## src/rtl/clnx_spi_pkg.sv

```systemverilog
// Shared constants, FSM state type and frame builder for the CTRL_SPI initiator.
package clnx_spi_pkg;

  localparam logic [7:0] OP_WR      = 8'h02;
  localparam logic [7:0] OP_RD      = 8'h03;
  localparam int         FRAME_BITS = 24;
  localparam int         BIT_W      = 5;

  typedef enum logic [2:0] {
    ST_IDLE,
    ST_SETUP,
    ST_SHIFT,
    ST_HOLD,
    ST_GAP
  } spi_state_e;

  // Read frames carry a zero data byte; the peripheral answers on MISO instead.
  function automatic logic [FRAME_BITS-1:0] build_frame(input logic       wr,
                                                        input logic [7:0] addr,
                                                        input logic [7:0] wdata);
    return {(wr ? OP_WR : OP_RD), addr, (wr ? wdata : 8'h00)};
  endfunction

endpackage

```

## src/rtl/clnx_spi_sck_gen.sv

```systemverilog
// SCK phase generator: CLK_DIV-cycle low/high phases per bit, bit counter and
// fall/rise/late-sample strobes that are high in the cycle SCK shows the event.
module clnx_spi_sck_gen
  import clnx_spi_pkg::*;
#(
  parameter int CLK_DIV = 4
) (
  input  logic             i_clk,
  input  logic             i_srst,
  input  logic             i_start,
  output logic             o_sck,
  output logic             o_fall,
  output logic             o_rise,
  output logic             o_late,
  output logic             o_done,
  output logic [BIT_W-1:0] o_bit
);

  localparam int               CW       = (CLK_DIV < 2) ? 1 : $clog2(CLK_DIV);
  localparam logic [CW-1:0]    CNT_LOAD = CW'(CLK_DIV - 1);
  localparam logic [BIT_W-1:0] BIT_TOP  = BIT_W'(FRAME_BITS - 1);

  logic             run_q, run_d;
  logic             sck_q, sck_d;
  logic [CW-1:0]    cnt_q, cnt_d;
  logic [BIT_W-1:0] bit_q, bit_d;

  always_ff @(posedge i_clk) begin
    if (i_srst) begin
      run_q <= 1'b0;
      sck_q <= 1'b1;
      cnt_q <= '0;
      bit_q <= BIT_TOP;
    end else begin
      run_q <= run_d;
      sck_q <= sck_d;
      cnt_q <= cnt_d;
      bit_q <= bit_d;
    end
  end

  // The first fall keeps bit 23; every later fall moves to the next bit.
  always_comb begin
    run_d = run_q;
    sck_d = sck_q;
    cnt_d = cnt_q;
    bit_d = bit_q;
    if (i_start) begin
      run_d = 1'b1;
      sck_d = 1'b0;
      cnt_d = CNT_LOAD;
      bit_d = BIT_TOP;
    end else if (run_q) begin
      if (cnt_q != '0) begin
        cnt_d = cnt_q - CW'(1);
      end else if (!sck_q) begin
        sck_d = 1'b1;
        cnt_d = CNT_LOAD;
      end else if (bit_q == '0) begin
        run_d = 1'b0;
        bit_d = BIT_TOP;
      end else begin
        sck_d = 1'b0;
        cnt_d = CNT_LOAD;
        bit_d = bit_q - BIT_W'(1);
      end
    end
  end

  assign o_sck  = sck_q;
  assign o_bit  = bit_q;
  assign o_fall = run_q && !sck_q && (cnt_q == CNT_LOAD);
  assign o_rise = run_q &&  sck_q && (cnt_q == CNT_LOAD);
  assign o_late = run_q &&  sck_q && (cnt_q == '0);
  assign o_done = o_late && (bit_q == '0);

endmodule

```

## src/rtl/clnx_spi_ctrl_master.sv

```systemverilog
// CTRL_SPI initiator: single-byte register read/write over a 24-bit mode-3 frame.
// Optional CLNX_SPI_LATE_SAMPLE_EN moves MISO sampling to the end of each SCK high phase.
//
// state    | meaning
// ST_IDLE  | ready for a request, CSN high
// ST_SETUP | CSN low, SCK high, bit 23 on MOSI for CS_SETUP cycles
// ST_SHIFT | 24 SCK periods, MOSI on falls, MISO sampled in high phase
// ST_HOLD  | CSN low, SCK high for CS_HOLD cycles
// ST_GAP   | CSN high for CS_HOLD cycles, response pulsed on entry
module clnx_spi_ctrl_master
  import clnx_spi_pkg::*;
#(
  parameter int CLK_DIV  = 4,
  parameter int CS_SETUP = 2,
  parameter int CS_HOLD  = 2
) (
  input  logic       i_clk,
  input  logic       i_srst,
  input  logic       i_req_valid,
  output logic       o_req_ready,
  input  logic       i_req_wr,
  input  logic [7:0] i_req_addr,
  input  logic [7:0] i_req_wdata,
  output logic       o_rsp_valid,
  output logic [7:0] o_rsp_rdata,
  output logic       o_spi_csn,
  output logic       o_spi_sck,
  output logic       o_spi_mosi,
  input  logic       i_spi_miso
);

  localparam int               TMR_MAX    = (CS_SETUP > CS_HOLD) ? CS_SETUP : CS_HOLD;
  localparam int               TW         = (TMR_MAX < 2) ? 1 : $clog2(TMR_MAX);
  localparam logic [TW-1:0]    SETUP_LOAD = TW'(CS_SETUP - 1);
  localparam logic [TW-1:0]    HOLD_LOAD  = TW'(CS_HOLD - 1);
  localparam logic [BIT_W-1:0] BIT_TOP    = BIT_W'(FRAME_BITS - 1);

  spi_state_e            state_q, state_d;
  logic [TW-1:0]         tmr_q, tmr_d;
  logic [FRAME_BITS-1:0] frame_q, frame_d;
  logic                  wr_q, wr_d;
  logic [7:0]            rx_q, rx_d;
  logic                  rsp_valid_q, rsp_valid_d;
  logic [7:0]            rdata_q, rdata_d;
  logic                  miso_s1_q, miso_s2_q;

  logic             start;
  logic             sck, fall, rise, late, done;
  logic [BIT_W-1:0] bit_idx;
  logic             shift_now;
  logic             sample;
  logic             unused_strobe;

  clnx_spi_sck_gen #(
    .CLK_DIV (CLK_DIV)
  ) u_sck_gen (
    .i_clk   (i_clk),
    .i_srst  (i_srst),
    .i_start (start),
    .o_sck   (sck),
    .o_fall  (fall),
    .o_rise  (rise),
    .o_late  (late),
    .o_done  (done),
    .o_bit   (bit_idx)
  );

`ifdef CLNX_SPI_LATE_SAMPLE_EN
  assign sample        = late;
  assign unused_strobe = rise;
`else
  assign sample        = rise;
  assign unused_strobe = late;
`endif

  assign shift_now = fall && (bit_idx != BIT_TOP);

  always_ff @(posedge i_clk) begin
    if (i_srst) begin
      state_q     <= ST_IDLE;
      tmr_q       <= '0;
      frame_q     <= '0;
      wr_q        <= 1'b0;
      rx_q        <= '0;
      rsp_valid_q <= 1'b0;
      rdata_q     <= '0;
      miso_s1_q   <= 1'b0;
      miso_s2_q   <= 1'b0;
    end else begin
      state_q     <= state_d;
      tmr_q       <= tmr_d;
      frame_q     <= frame_d;
      wr_q        <= wr_d;
      rx_q        <= rx_d;
      rsp_valid_q <= rsp_valid_d;
      rdata_q     <= rdata_d;
      miso_s1_q   <= i_spi_miso;
      miso_s2_q   <= miso_s1_q;
    end
  end

  always_comb begin
    state_d     = state_q;
    tmr_d       = tmr_q;
    frame_d     = frame_q;
    wr_d        = wr_q;
    rx_d        = rx_q;
    rsp_valid_d = 1'b0;
    rdata_d     = rdata_q;
    start       = 1'b0;

    if (shift_now) frame_d = {frame_q[FRAME_BITS-2:0], 1'b0};
    if (sample)    rx_d    = {rx_q[6:0], miso_s2_q};

    unique case (state_q)
      ST_IDLE: begin
        if (i_req_valid) begin
          state_d = ST_SETUP;
          tmr_d   = SETUP_LOAD;
          frame_d = build_frame(i_req_wr, i_req_addr, i_req_wdata);
          wr_d    = i_req_wr;
          rx_d    = '0;
        end
      end
      ST_SETUP: begin
        if (tmr_q == '0) begin
          state_d = ST_SHIFT;
          start   = 1'b1;
        end else begin
          tmr_d = tmr_q - TW'(1);
        end
      end
      ST_SHIFT: begin
        if (done) begin
          state_d = ST_HOLD;
          tmr_d   = HOLD_LOAD;
        end
      end
      ST_HOLD: begin
        if (tmr_q == '0) begin
          state_d     = ST_GAP;
          tmr_d       = HOLD_LOAD;
          rsp_valid_d = 1'b1;
          rdata_d     = wr_q ? 8'h00 : rx_q;
        end else begin
          tmr_d = tmr_q - TW'(1);
        end
      end
      ST_GAP: begin
        if (tmr_q == '0) state_d = ST_IDLE;
        else             tmr_d   = tmr_q - TW'(1);
      end
      default: state_d = ST_IDLE;
    endcase
  end

  // On a fall cycle the shift has not landed yet, so MOSI looks one bit ahead.
  always_comb begin
    o_spi_mosi = 1'b0;
    if (state_q == ST_SETUP) begin
      o_spi_mosi = frame_q[FRAME_BITS-1];
    end else if (state_q == ST_SHIFT) begin
      o_spi_mosi = shift_now ? frame_q[FRAME_BITS-2] : frame_q[FRAME_BITS-1];
    end
  end

  assign o_req_ready = (state_q == ST_IDLE) && !i_srst;
  assign o_spi_csn   = !((state_q == ST_SETUP) || (state_q == ST_SHIFT) || (state_q == ST_HOLD));
  assign o_spi_sck   = sck;
  assign o_rsp_valid = rsp_valid_q;
  assign o_rsp_rdata = rdata_q;

endmodule

```

## config.mk

```make
export PLATFORM = ihp-sg13g2
export DESIGN_NAME = clnx_spi_ctrl_master
export DESIGN_NICKNAME = d
export VERILOG_FILES = /design/src/rtl/clnx_spi_pkg.sv /design/src/rtl/clnx_spi_sck_gen.sv /design/src/rtl/clnx_spi_ctrl_master.sv
export SDC_FILE = /design/constraint.sdc
export NUM_CORES = 1
export LEC_CHECK = 0
export ABC_CLOCK_PERIOD_IN_PS = 2400
export BUFFER_PORTS_ARGS = -buffer_cell sg13g2_buf_2
export CORE_MARGIN = 20
export CORE_UTILIZATION = 45
export DETAILED_ROUTE_END_ITERATION = 7
export PLACE_DENSITY = 0.65
export SYNTH_ARGS = -nofsm -noshare
export SYNTH_HDL_FRONTEND = slang
export SYNTH_SLANG_ARGS = --single-unit
```

## constraint.sdc

```tcl
create_clock -name i_clk -period 2.4 [get_ports i_clk]
set_clock_uncertainty 0.1 [all_clocks]
set_input_delay 0.12 -clock i_clk [delete_from_list [all_inputs] [get_ports i_clk]]
set_output_delay 0.12 -clock i_clk [all_outputs]
set_load 0.1 [all_outputs]
```

==> flow_metrics.tcl, run 1 <==
set metrics [dict create \
    status "finished with violations" \
    violations "max-fanout violations" \
    postCtsSetupBuffers 0 \
    dpl.hpwl_mm 7.055 \
    drv_fanout 1 \
    hold_viol_final 0 \
    power_uw 2435 \
    hold_class "register to register" \
    fin_nets 463 \
    tritoncts "built" \
    critPathTopFamily "simple AND/OR/NAND/NOR gates" \
    synth_compound_area_share_pct 16.27 \
    avgSynthCellArea_sq_um 16.68 \
    drt_wl_total_mm 9.520 \
    layout_min_cycle_time_ps 1704 \
    period_share_pct 70.98 \
    ys_types 30 \
    dieWidth_um 147.6 \
    relSlewSlack_pct 84.31 \
    crit_required_ps 2180 \
    drv_cap 0 \
    cts_sinks 57 \
    drc 0 \
    cts_buffers 17 \
    hold_ws_ps 156.6 \
    ioPinCount 34 \
    clockRootBuffer "buf_4" \
    synth_seq_cells 57 \
    cts_max_level 4 \
    synth-simple-area-share_pct 22.38 \
    critPathSlowestCell "nand2b_1" \
    r2r_slack_ps 920 \
    p_per_area_nw_per_um2 367.4 \
    drv_slew 0 \
    drtPass1Iterations 4 \
    path_cells "nand3_1 -> nand2b_1 -> o21ai_1 -> nand3_1 -> buf_2" \
    grt_pass1_vias 2571 \
    max_freq_mhz 587.0 \
    cts_buffer_depth 2 \
    crit_buf_inv 1 \
    crit_path_end_kind "output pin" \
    place_inst 402 \
    wire_per_inst_um 21.30 \
    finalSetupTns_ps 0 \
    rsz0062_at_grt "no" \
    cp_common_cell "nand3_1" \
    critPathLaunchType "register" \
    taps 0 \
    dieArea_sq_um 21770 \
    clk-insertion-delay-late_ps 330 \
    place_congestion 0.5050 \
    die_h_um 147.6 \
    grt_use_total_pct 6.313 \
    overflow 0 \
    io_buffers 33 \
    grt_max_degree 17 \
    start_util_pct 47.65 \
    areaGrowthSynthToFinish_pct 27.36 \
    antenna_found_initial 0 \
    core_sq_um 10920 \
    peakVddDrop_mv 3.267 \
    syn-cell-area_sq_um 5206 \
    antenna_left 0 \
    tightest_slew_ps 393.4 \
    criticalPathCategory "register to output pin" \
    muxShareOfSynthArea_pct 0.3486 \
    drt_iter0_markers 222 \
    antenna_cells 0 \
    yosys_warnings 1 \
    drive_above_1_share_pct 11.86 \
    setup-violations-final 0 \
    vias 2579 \
    leakagePower_uw 0.3014 \
    path_max_fanout 7 \
    critPathMaxStageDelay_ps 250 \
    grt_pass1_wl_mm 15.34 \
    via_per_inst 5.770 \
    synth.yosys.seq_area_share_pct 53.65 \
    clkSlewWorstSetupHoldPaths_ps 30 \
    synthCells 312 \
    synthXorXnorAreaFrac_pct 0.8366 \
    instances_no_fill 447 \
    synth_comb_area_leader "simple AND/OR/NAND/NOR gates" \
    crit_arrival_ps 1480 \
    num_rows 27 \
]
-- kinds of logic (layout without fill, tap and decap cells) --
logic type                count (synthesis)  after routing
and+or+nand+nor                         131            131
other                                     1             57
buffers and inverters                    41            120
xor gates and xnor gates                  3              3
muxes                                     1              1
AOI/OAI and AO/OA                        78             78
DFF                                      57             57
-- layout make-up --
class	instances	area, sq um
fill	590	4295
sequential	57	2792
multi-input combinational	213	2074
timing repair buffer	81	838.3
tie	57	413.7
clock buffer	17	391.9
inverter	15	81.65
clock inverter	7	38.10
-- per-stage QoR --
| stage | util, % | cell area [sq um] | setup WS [ps] |
|---|---|---|---|
| finish | 60.69 | 6630 | 696.4 |
| floorplan | - | 5612 | 522.0 |
| global placement | 53.61 | 5857 | 993.1 |
| CTS | 60.69 | 6630 | 673.7 |
| detailed placement | 53.61 | 5857 | 954.0 |
| global route | 60.69 | 6630 | 575.3 |
-- routing by layer --
metal | GRT usage, % | wire length (um) | vias up
Metal4 | 0.3623 | 433 | 3
Metal5 | 0 | 21 | -
Metal3 | 10.20 | 4372 | 70
Metal2 | 15.35 | 4693 | 1133
Metal1 | - | - | 1373
-- cells in the final DEF, fill, tap and decap left out, types with 2 or more instances in the layout --
| master | n |
|---|---|
| nand2b_1 | 3 |
| nor4_1 | 19 |
| o21ai_1 | 28 |
| and2_1 | 10 |
| or2_1 | 4 |
| and3_1 | 3 |
| xnor2_1 | 2 |
| nand2_1 | 40 |
| a22oi_1 | 9 |
| a21oi_1 | 18 |
| buf_8 | 16 |
| dlygate4sd3_1 | 21 |
| a221oi_1 | 21 |
| nor2b_1 | 14 |
| nand3_1 | 11 |
| buf_2 | 33 |
| nor2_1 | 11 |
| buf_1 | 27 |
| tiehi | 57 |
| dfrbpq_1 | 57 |
| nor3_1 | 6 |
| inv_1 | 22 |
| nand4_1 | 6 |
| nor2_2 | 2 |
-- power breakdown --
group	switching (uW)	internal, uW
clock	276	510
sequential	29.4	1350
combinational	173	98.8
-- registers in the layout, indices dropped and copies added, names as in the netlist, 2 cells and up --
name,count
rx_q,8
state_q,3
u_sck_gen.cnt_q,2
u_sck_gen.o_bit,5
frame_q,24
o_rsp_rdata,8
-- repair_timing --
action                                  CTS  global route
gates resized for setup                   0             0
hold buffers                             21             0
endpoints found under the setup margin    0             0
endpoints found under the hold margin    23             0
-- final timing paths --
check,start,end,depth (start not counted)
hold / removal,miso_s1_q$_SDFF_PP0_,miso_s2_q$_SDFF_PP0_,1
hold reg to reg,miso_s1_q$_SDFF_PP0_,miso_s2_q$_SDFF_PP0_,1
setup / recovery,u_sck_gen.cnt_q[0]$_SDFFE_PP0P_,o_spi_mosi,5
setup reg to reg,u_sck_gen.cnt_q[0]$_SDFFE_PP0P_,frame_q[11]$_SDFF_PP0_,6
-- cells in the mapped netlist (all sizes together) --
| library cell | number | area, sq um |
|---|---|---|
| a21o | 1 | 12.70 |
| a21oi | 19 | 177.8 |
| a221oi | 21 | 304.8 |
| a22oi | 9 | 97.64 |
| and2 | 10 | 90.72 |
| and3 | 3 | 38.10 |
| and4 | 1 | 14.52 |
| buf | 26 | 250.4 |
| dfrbpq | 57 | 2792 |
| inv | 15 | 81.65 |
| mux2 | 1 | 18.14 |
| nand2 | 40 | 290.3 |
| nand2b | 3 | 27.22 |
| nand3 | 11 | 99.79 |
| nand3b | 1 | 12.70 |
| nand4 | 6 | 65.32 |
| nor2 | 13 | 101.6 |
| nor2b | 14 | 127.0 |
| nor3 | 6 | 54.43 |
| nor4 | 19 | 206.8 |
| o21ai | 28 | 254.0 |
| or2 | 4 | 36.29 |
| tiehi | 1 | 7.258 |
| xnor2 | 2 | 29.03 |
| xor2 | 1 | 14.52 |
Power figures use the tool's default switching activity.
==> run 2, diff against run 1 <==
--- a/config.mk
+++ b/config.mk
@@ -5,12 +5,13 @@
 export SDC_FILE = /design/constraint.sdc
 export NUM_CORES = 1
 export LEC_CHECK = 0
-export ABC_CLOCK_PERIOD_IN_PS = 2400
+export ABC_AREA = 1
+export ABC_CLOCK_PERIOD_IN_PS = 1800
 export BUFFER_PORTS_ARGS = -buffer_cell sg13g2_buf_2
 export CORE_MARGIN = 20
 export CORE_UTILIZATION = 45
 export DETAILED_ROUTE_END_ITERATION = 7
-export PLACE_DENSITY = 0.65
+export PLACE_DENSITY = 0.66
 export SYNTH_ARGS = -nofsm -noshare
 export SYNTH_HDL_FRONTEND = slang
 export SYNTH_SLANG_ARGS = --single-unit
==> constraint.sdc (replaced) <==
create_clock -name i_clk -period 1.8 [get_ports i_clk]
set_clock_uncertainty 0.1 [all_clocks]
set_input_delay 0.09 -clock i_clk [delete_from_list [all_inputs] [get_ports i_clk]]
set_output_delay 0.09 -clock i_clk [all_outputs]
set_load 0.1 [all_outputs]
==> flow_metrics.tcl, run 2 <==
set metrics [dict create \
    status "finished with violations" \
    violations "max-fanout violations" \
    cp.depth 8 \
    critPathLaunchType "register" \
    dieArea_sq_um 21180 \
    drv_fanout 1 \
    hold_class "input pin to register" \
    r2r_end "frame_q[0]$_SDFF_PP0_" \
    cts_buffer_depth 2 \
    clkSlewWorstSetupHoldPaths_ps 30 \
    relSlewSlack_pct 90.98 \
    postCtsSetupBuffers 0 \
    taps 0 \
    grt_pass1_vias 2428 \
    num_rows 27 \
    p_per_area_nw_per_um2 588.6 \
    ys_types 23 \
    setup-violations-final 0 \
    cts_buffers 17 \
    areaGrowthSynthToFinish_pct 29.68 \
    crit_required_ps 1910 \
    sw_frac_of_total_pct 24.98 \
    ioPinCount 34 \
    leakagePower_uw 0.2982 \
    core_sq_um 10730 \
    period_share_pct 89.03 \
    top_register "frame_q" \
    clk-insertion-delay-late_ps 330 \
    grt_max_degree 17 \
    largest_reg_flops 24 \
    io_buffers 33 \
    drc 0 \
    synth_top_area_cell "dfrbpq_1" \
    layout.cells.most_common_list "dfrbpq_1 (57), tiehi (57), nand2_1 (46), a21oi_1 (46), o21ai_1 (39)" \
    yosys_warnings 1 \
    hold_depth 5 \
    synthFlopType "dfrbpq_1" \
    pwr-share-seq_pct 52.4 \
    hold_ws_ps 53.10 \
    antenna_found_initial 0 \
    cp-startpoint "state_q[0]$_SDFFE_PP0P_" \
    synthTopCellsByArea "dfrbpq_1 (56%), a21oi_1 (8.3%), o21ai_1 (7.1%)" \
    dpl.hpwl_mm 6.317 \
    cts_max_level 4 \
    clockRootBuffer "buf_4" \
    start_util_pct 46.73 \
    criticalPathCategory "register to register" \
    antenna_cells 0 \
    drt_iter0_markers 117 \
    drv_cap 0 \
    tightest_slew_ps 226.1 \
    timing.rr.start "state_q[0]$_SDFFE_PP0P_" \
    path_cells "nor2_2 -> nand3_1 -> nor2b_2 -> inv_2 -> nor2_2 -> inv_2 -> o21ai_1 -> dlygate4sd3_1" \
    hold_viol_final 0 \
    vias 2385 \
    antenna_left 0 \
    overflow 0 \
    peakVddDrop_mv 4.529 \
    layout_min_cycle_time_ps 1603 \
    worstHoldStart "i_req_valid" \
    min_to "frame_q[9]$_SDFF_PP0_" \
    dieWidth_um 145.6 \
    p_comb_share_pct 20.1 \
    max_freq_mhz 624.0 \
    grt_pass1_wl_mm 14.18 \
    tritoncts "built" \
    drtPass1Iterations 4 \
    synth.yosys.seq_area_share_pct 55.70 \
    via_per_inst 5.162 \
    synth_most_common_cell "dfrbpq_1" \
    synth_seq_cells 57 \
    grt_use_total_pct 5.914 \
    wire_per_inst_um 18.86 \
    reg2regPathDepth 8 \
    p_sw_uw 955.9 \
    path_max_fanout 8 \
    crit_path_end_kind "register" \
    fin_nets 478 \
    r2r_slack_ps 200 \
    critPathSlowestCell "dlygate4sd3_1" \
    critPathTopFamily "simple AND/OR/NAND/NOR gates" \
    drive_above_1_share_pct 14.94 \
    place_congestion 0.4945 \
    synthCells 316 \
    cts_resized 0 \
    crit_arrival_ps 1720 \
    p_clk_share_pct 27.5 \
    syn-cell-area_sq_um 5013 \
    critPathMaxStageDelay_ps 390 \
    finalSetupTns_ps 0 \
    p_int_uw 2870 \
    synth_top_cell_area_share_pct 55.70 \
    cts_sinks 57 \
    ys_top_cells_by_count "dfrbpq_1 (57), a21oi_1 (46), nand2_1 (46)" \
    drt_wl_total_mm 8.714 \
    avgSynthCellArea_sq_um 15.86 \
    drv_slew 0 \
    die_h_um 145.6 \
    crit_buf_inv 3 \
    rsz0062_at_grt "no" \
]
-- run 2: worst max-delay path by stage --
stage,end
3_3_place_gp,frame_q[17]$_SDFF_PP0_
4_1_cts,o_spi_mosi
3_5_place_dp,frame_q[22]$_SDFF_PP0_
6_report,frame_q[0]$_SDFF_PP0_
2_1_floorplan,o_spi_mosi
5_1_grt,o_spi_mosi
-- run 2: cell type report --
class | count | area (sq um)
Sequential cell | 57 | 2792
Tie cell | 57 | 413.7
Fill cell | 581 | 4228
Inverter | 32 | 188.7
Timing Repair Buffer | 76 | 792.9
Clock buffer | 17 | 391.9
Multi-Input combinational cell | 216 | 1883
Clock inverter | 7 | 38.10
-- run 2: power by group through the flow --
stage | Combinational [uW] | Clock, uW | Sequential, uW
3_5_place_dp | 738 | 0 | 2020
4_1_cts | 768 | 1070 | 2010
3_3_place_gp | 731 | 0 | 2020
5_1_grt | 859 | 1130 | 2020
2_1_floorplan | 564 | 0 | 2040
6_report | 769 | 1050 | 2010
-- run 2: logic make-up (layout without fill, tap and decap cells) --
family,count (synthesis),in the layout,share of synthesized area [%]
DFF,57,57,55.70
xor gates and xnor gates,1,1,0.2895
and+or+nand+nor,130,130,21.90
other,1,57,0.1448
AOI/OAI and AO/OA,85,85,15.38
buffers and inverters,42,132,6.587
-- run 2: worst register-to-register path, stage by stage, from the launching register on --
cell	delay [ps]
dfrbpq_1	220
nor2_2	110
nand3_1	230
nor2b_2	90
inv_2	40
nor2_2	160
inv_2	70
o21ai_1	90
dlygate4sd3_1	390
-- run 2: timing repair --
| action | CTS | global route |
|---|---|---|
| hold endpoints to repair | 19 | 0 |
| hold buffers | 20 | 0 |
| setup endpoints to repair | 0 | 0 |
-- run 2: per-layer routing --
layer	up-vias	GRT usage, %	wire length (um)
Metal1	1326	-	-
Metal2	1019	14.95	4760
Metal3	40	9.374	3788
Metal4	0	0	165
Metal5	-	0	0
-- run 2: through the flow --
stage	total power (uW)	area (sq um)	setup WS, ps	instances	utilization [%]
after floorplan	2607	5420	20.76	372	-
after global placement	2750	5744	477.8	418	53.54
after detailed placement	2761	5744	425.3	418	53.54
after CTS	3848	6501	197.8	462	60.60
after global routing	4006	6501	67.46	462	60.60
final	3827	6501	197.5	462	60.60
==> run 3, diff against run 2 <==
--- a/config.mk
+++ b/config.mk
@@ -11,7 +11,9 @@
 export CORE_MARGIN = 20
 export CORE_UTILIZATION = 45
 export DETAILED_ROUTE_END_ITERATION = 7
-export PLACE_DENSITY = 0.66
+export HOLD_SLACK_MARGIN = 0.08
+export PLACE_DENSITY = 0.65
 export SYNTH_ARGS = -nofsm -noshare
 export SYNTH_HDL_FRONTEND = slang
+export SYNTH_HIERARCHICAL = 1
 export SYNTH_SLANG_ARGS = --single-unit
==> flow_metrics.tcl, run 3 <==
set metrics [dict create \
    status "finished with violations" \
    violations "max-fanout violations" \
    dpl.hpwl_mm 6.516 \
    start_util_pct 46.43 \
    cts_buffer_depth 2 \
    tritoncts "built" \
    synth_top_area_cell "dfrbpq_1" \
    drive_above_1_share_pct 15.63 \
    dpl_worst_slack_ps 351.6 \
    use_metal4_pct 0 \
    dieArea_sq_um 22150 \
    tightest_slew_ps 314.0 \
    syn-cell-area_sq_um 5331 \
    drv_fanout 1 \
    drtPass1Iterations 4 \
    synthFlopType "dfrbpq_1" \
    peakVddDrop_mv 8.793 \
    num_rows 28 \
    synth.yosys.seq_area_share_pct 52.38 \
    cts_max_level 4 \
    clk-insertion-delay-late_ps 330 \
    path_cells "nor2_2 -> nand3_1 -> inv_2 -> nor2_2 -> buf_1 -> nand3_1 -> o21ai_1 -> dlygate4sd3_1" \
    drv_cap 0 \
    grt_pass1_vias 2620 \
    synth_seq_cells 57 \
    critPathSlowestCell "dlygate4sd3_1" \
    vias 2559 \
    grt_use_total_pct 5.927 \
    areaGrowthSynthToFinish_pct 31.38 \
    clkSlewWorstSetupHoldPaths_ps 30 \
    die_h_um 148.8 \
    dieWidth_um 148.8 \
    synthCells 359 \
    layout.cells.most_common_list "nand2_1 (79), dfrbpq_1 (57), tiehi (57)" \
    n_fill_cell 609 \
    synthTopCellsByArea "dfrbpq_1 (52%), nand2_1 (11%), nand3_1 (7.7%)" \
    yosys_warnings 4 \
    use_metal2_pct 15.72 \
    synth_most_common_cell "nand2_1" \
    io_buffers 33 \
    p_sw_uw 952.5 \
    antenna_cells 0 \
    max_freq_mhz 606.1 \
    drt_wl_total_mm 8.853 \
    p_per_area_nw_per_um2 543.6 \
    taps 0 \
    avgSynthCellArea_sq_um 14.85 \
    core_sq_um 11480 \
    final_common_cell "nand2_1" \
    ys_types 26 \
    ys_top_cells_by_count "nand2_1 (79), dfrbpq_1 (57), nand3_1 (45)" \
    drv_slew 0 \
    crit_arrival_ps 1760 \
    overflow 0 \
    critPathLaunchType "register" \
    fin_nets 528 \
    multi_input_area_sq_um 2165 \
    setup_slack_ps 150.2 \
    cts_sinks 57 \
    ioPinCount 34 \
    finalSetupTns_ps 0 \
    grt_util_metal3_pct 8.848 \
    drc 0 \
    grt_pass1_wl_mm 14.86 \
    antenna_found_initial 0 \
    setup-violations-final 0 \
    grt_busiest_layer "Metal2" \
    grt_max_degree 17 \
    place_congestion 0.4827 \
    crit_required_ps 1910 \
    clockRootBuffer "buf_4" \
    pwr-share-seq_pct 52.3 \
    path_max_fanout 8 \
    cts_buffers 17 \
    p_comb_share_pct 19.9 \
    critPathMaxStageDelay_ps 380 \
    relSlewSlack_pct 87.48 \
    p_clk_share_pct 27.8 \
    hold_viol_final 0 \
    via_per_inst 4.998 \
    crit_path_end_kind "register" \
    p_int_uw 2854 \
    period_share_pct 91.65 \
    wire_per_inst_um 17.29 \
    layout_min_cycle_time_ps 1650 \
    antenna_left 0 \
    largest_reg_flops 24 \
    synth_top_cell_area_share_pct 52.38 \
    regArea_sq_um 2792 \
    rsz0062_at_grt "no" \
    drt_iter0_markers 158 \
    hold_class "register to register" \
    sw_frac_of_total_pct 25.02 \
    top_register "frame_q" \
    criticalPathCategory "register to register" \
    leakagePower_uw 0.3195 \
]
[run 3: changes by cell type in the layout (fill, tap and decap cells not counted), moves of 6 or more]
cell / before / now
nand3_1: 24 / 45
o21ai_1: 39 / 11
dlygate4sd3_1: 20 / 29
a21oi_1: 46 / 33
nand2_2: 3 / 13
nor2b_1: 5 / 15
nand2_1: 46 / 79
nand2b_1: 11 / 5
nor2_1: 22 / 31
[run 3: cell families (layout without fill, tap and decap cells)]
group,after synthesis,in the layout,synth area share (%)
buffers and inverters,47,145,6.875
AOI/OAI and AO/OA,44,44,7.488
DFF,57,57,52.38
other,2,57,0.2723
and+or+nand+nor,209,209,32.98
[run 3: worst max-delay path, delay by kind of cell (launching register included)]
kind                   cells  cell delay (ps)
AND/OR/NAND/NOR            4              480
AO/OA/AOI/OAI              1               50
buffers and inverters      3              660
flip-flops                 1              240
[run 3: repair_timing]
action,CTS,global route
setup buffers,0,2
resized for setup,0,1
hold endpoints to repair,41,0
setup endpoints to repair,0,2
hold buffers,29,0
[run 3: layout make-up]
type,count,area share (%)
Clock buffer,17,5.596
Clock inverter,7,0.5440
Inverter,35,3.083
Multi-Input combinational cell,253,30.91
Timing Repair Buffer,86,14.09
Tie cell,57,5.907
Sequential cell,57,39.87
[run 3: metrics by stage]
step	util, %	cell area [sq um]	cells	total power (uW)	hold slack, ps
2_1_floorplan	-	5730	414	2555	45.85
3_3_place_gp	52.94	6078	457	2706	144.6
3_5_place_dp	52.94	6078	457	2717	145.5
4_1_cts	60.81	6982	510	3825	160.9
5_1_grt	61.00	7004	512	3988	184.4
6_report	61.00	7004	512	3807	162.6
[run 3: routing by layer]
layer,wire length (um),vias to the layer above
Metal1,-,1449
Metal2,5078,1090
Metal3,3691,20
Metal4,82,0
Metal5,0,-
[run 3: final timing paths]
| check | startpoint | end | slack [ps] | cells past startpoint |
|---|---|---|---|---|
| hold reg to reg | miso_s1_q$_SDFF_PP0_ | miso_s2_q$_SDFF_PP0_ | 160 | 1 |
| hold / removal | miso_s1_q$_SDFF_PP0_ | miso_s2_q$_SDFF_PP0_ | 160 | 1 |
| setup / recovery | state_q[0]$_SDFFE_PP0P_ | frame_q[0]$_SDFF_PP0_ | 150 | 8 |
| setup reg to reg | state_q[0]$_SDFFE_PP0P_ | frame_q[0]$_SDFF_PP0_ | 150 | 8 |
[run 3: power groups by stage]
stage / Combinational, uW / Clock [uW] / Sequential (uW)
floorplan: 527 / 0 / 2030
global placement: 703 / 0 / 2000
detailed placement: 711 / 0 / 2010
CTS: 753 / 1080 / 1990
global route: 848 / 1140 / 2000
finish: 759 / 1060 / 1990
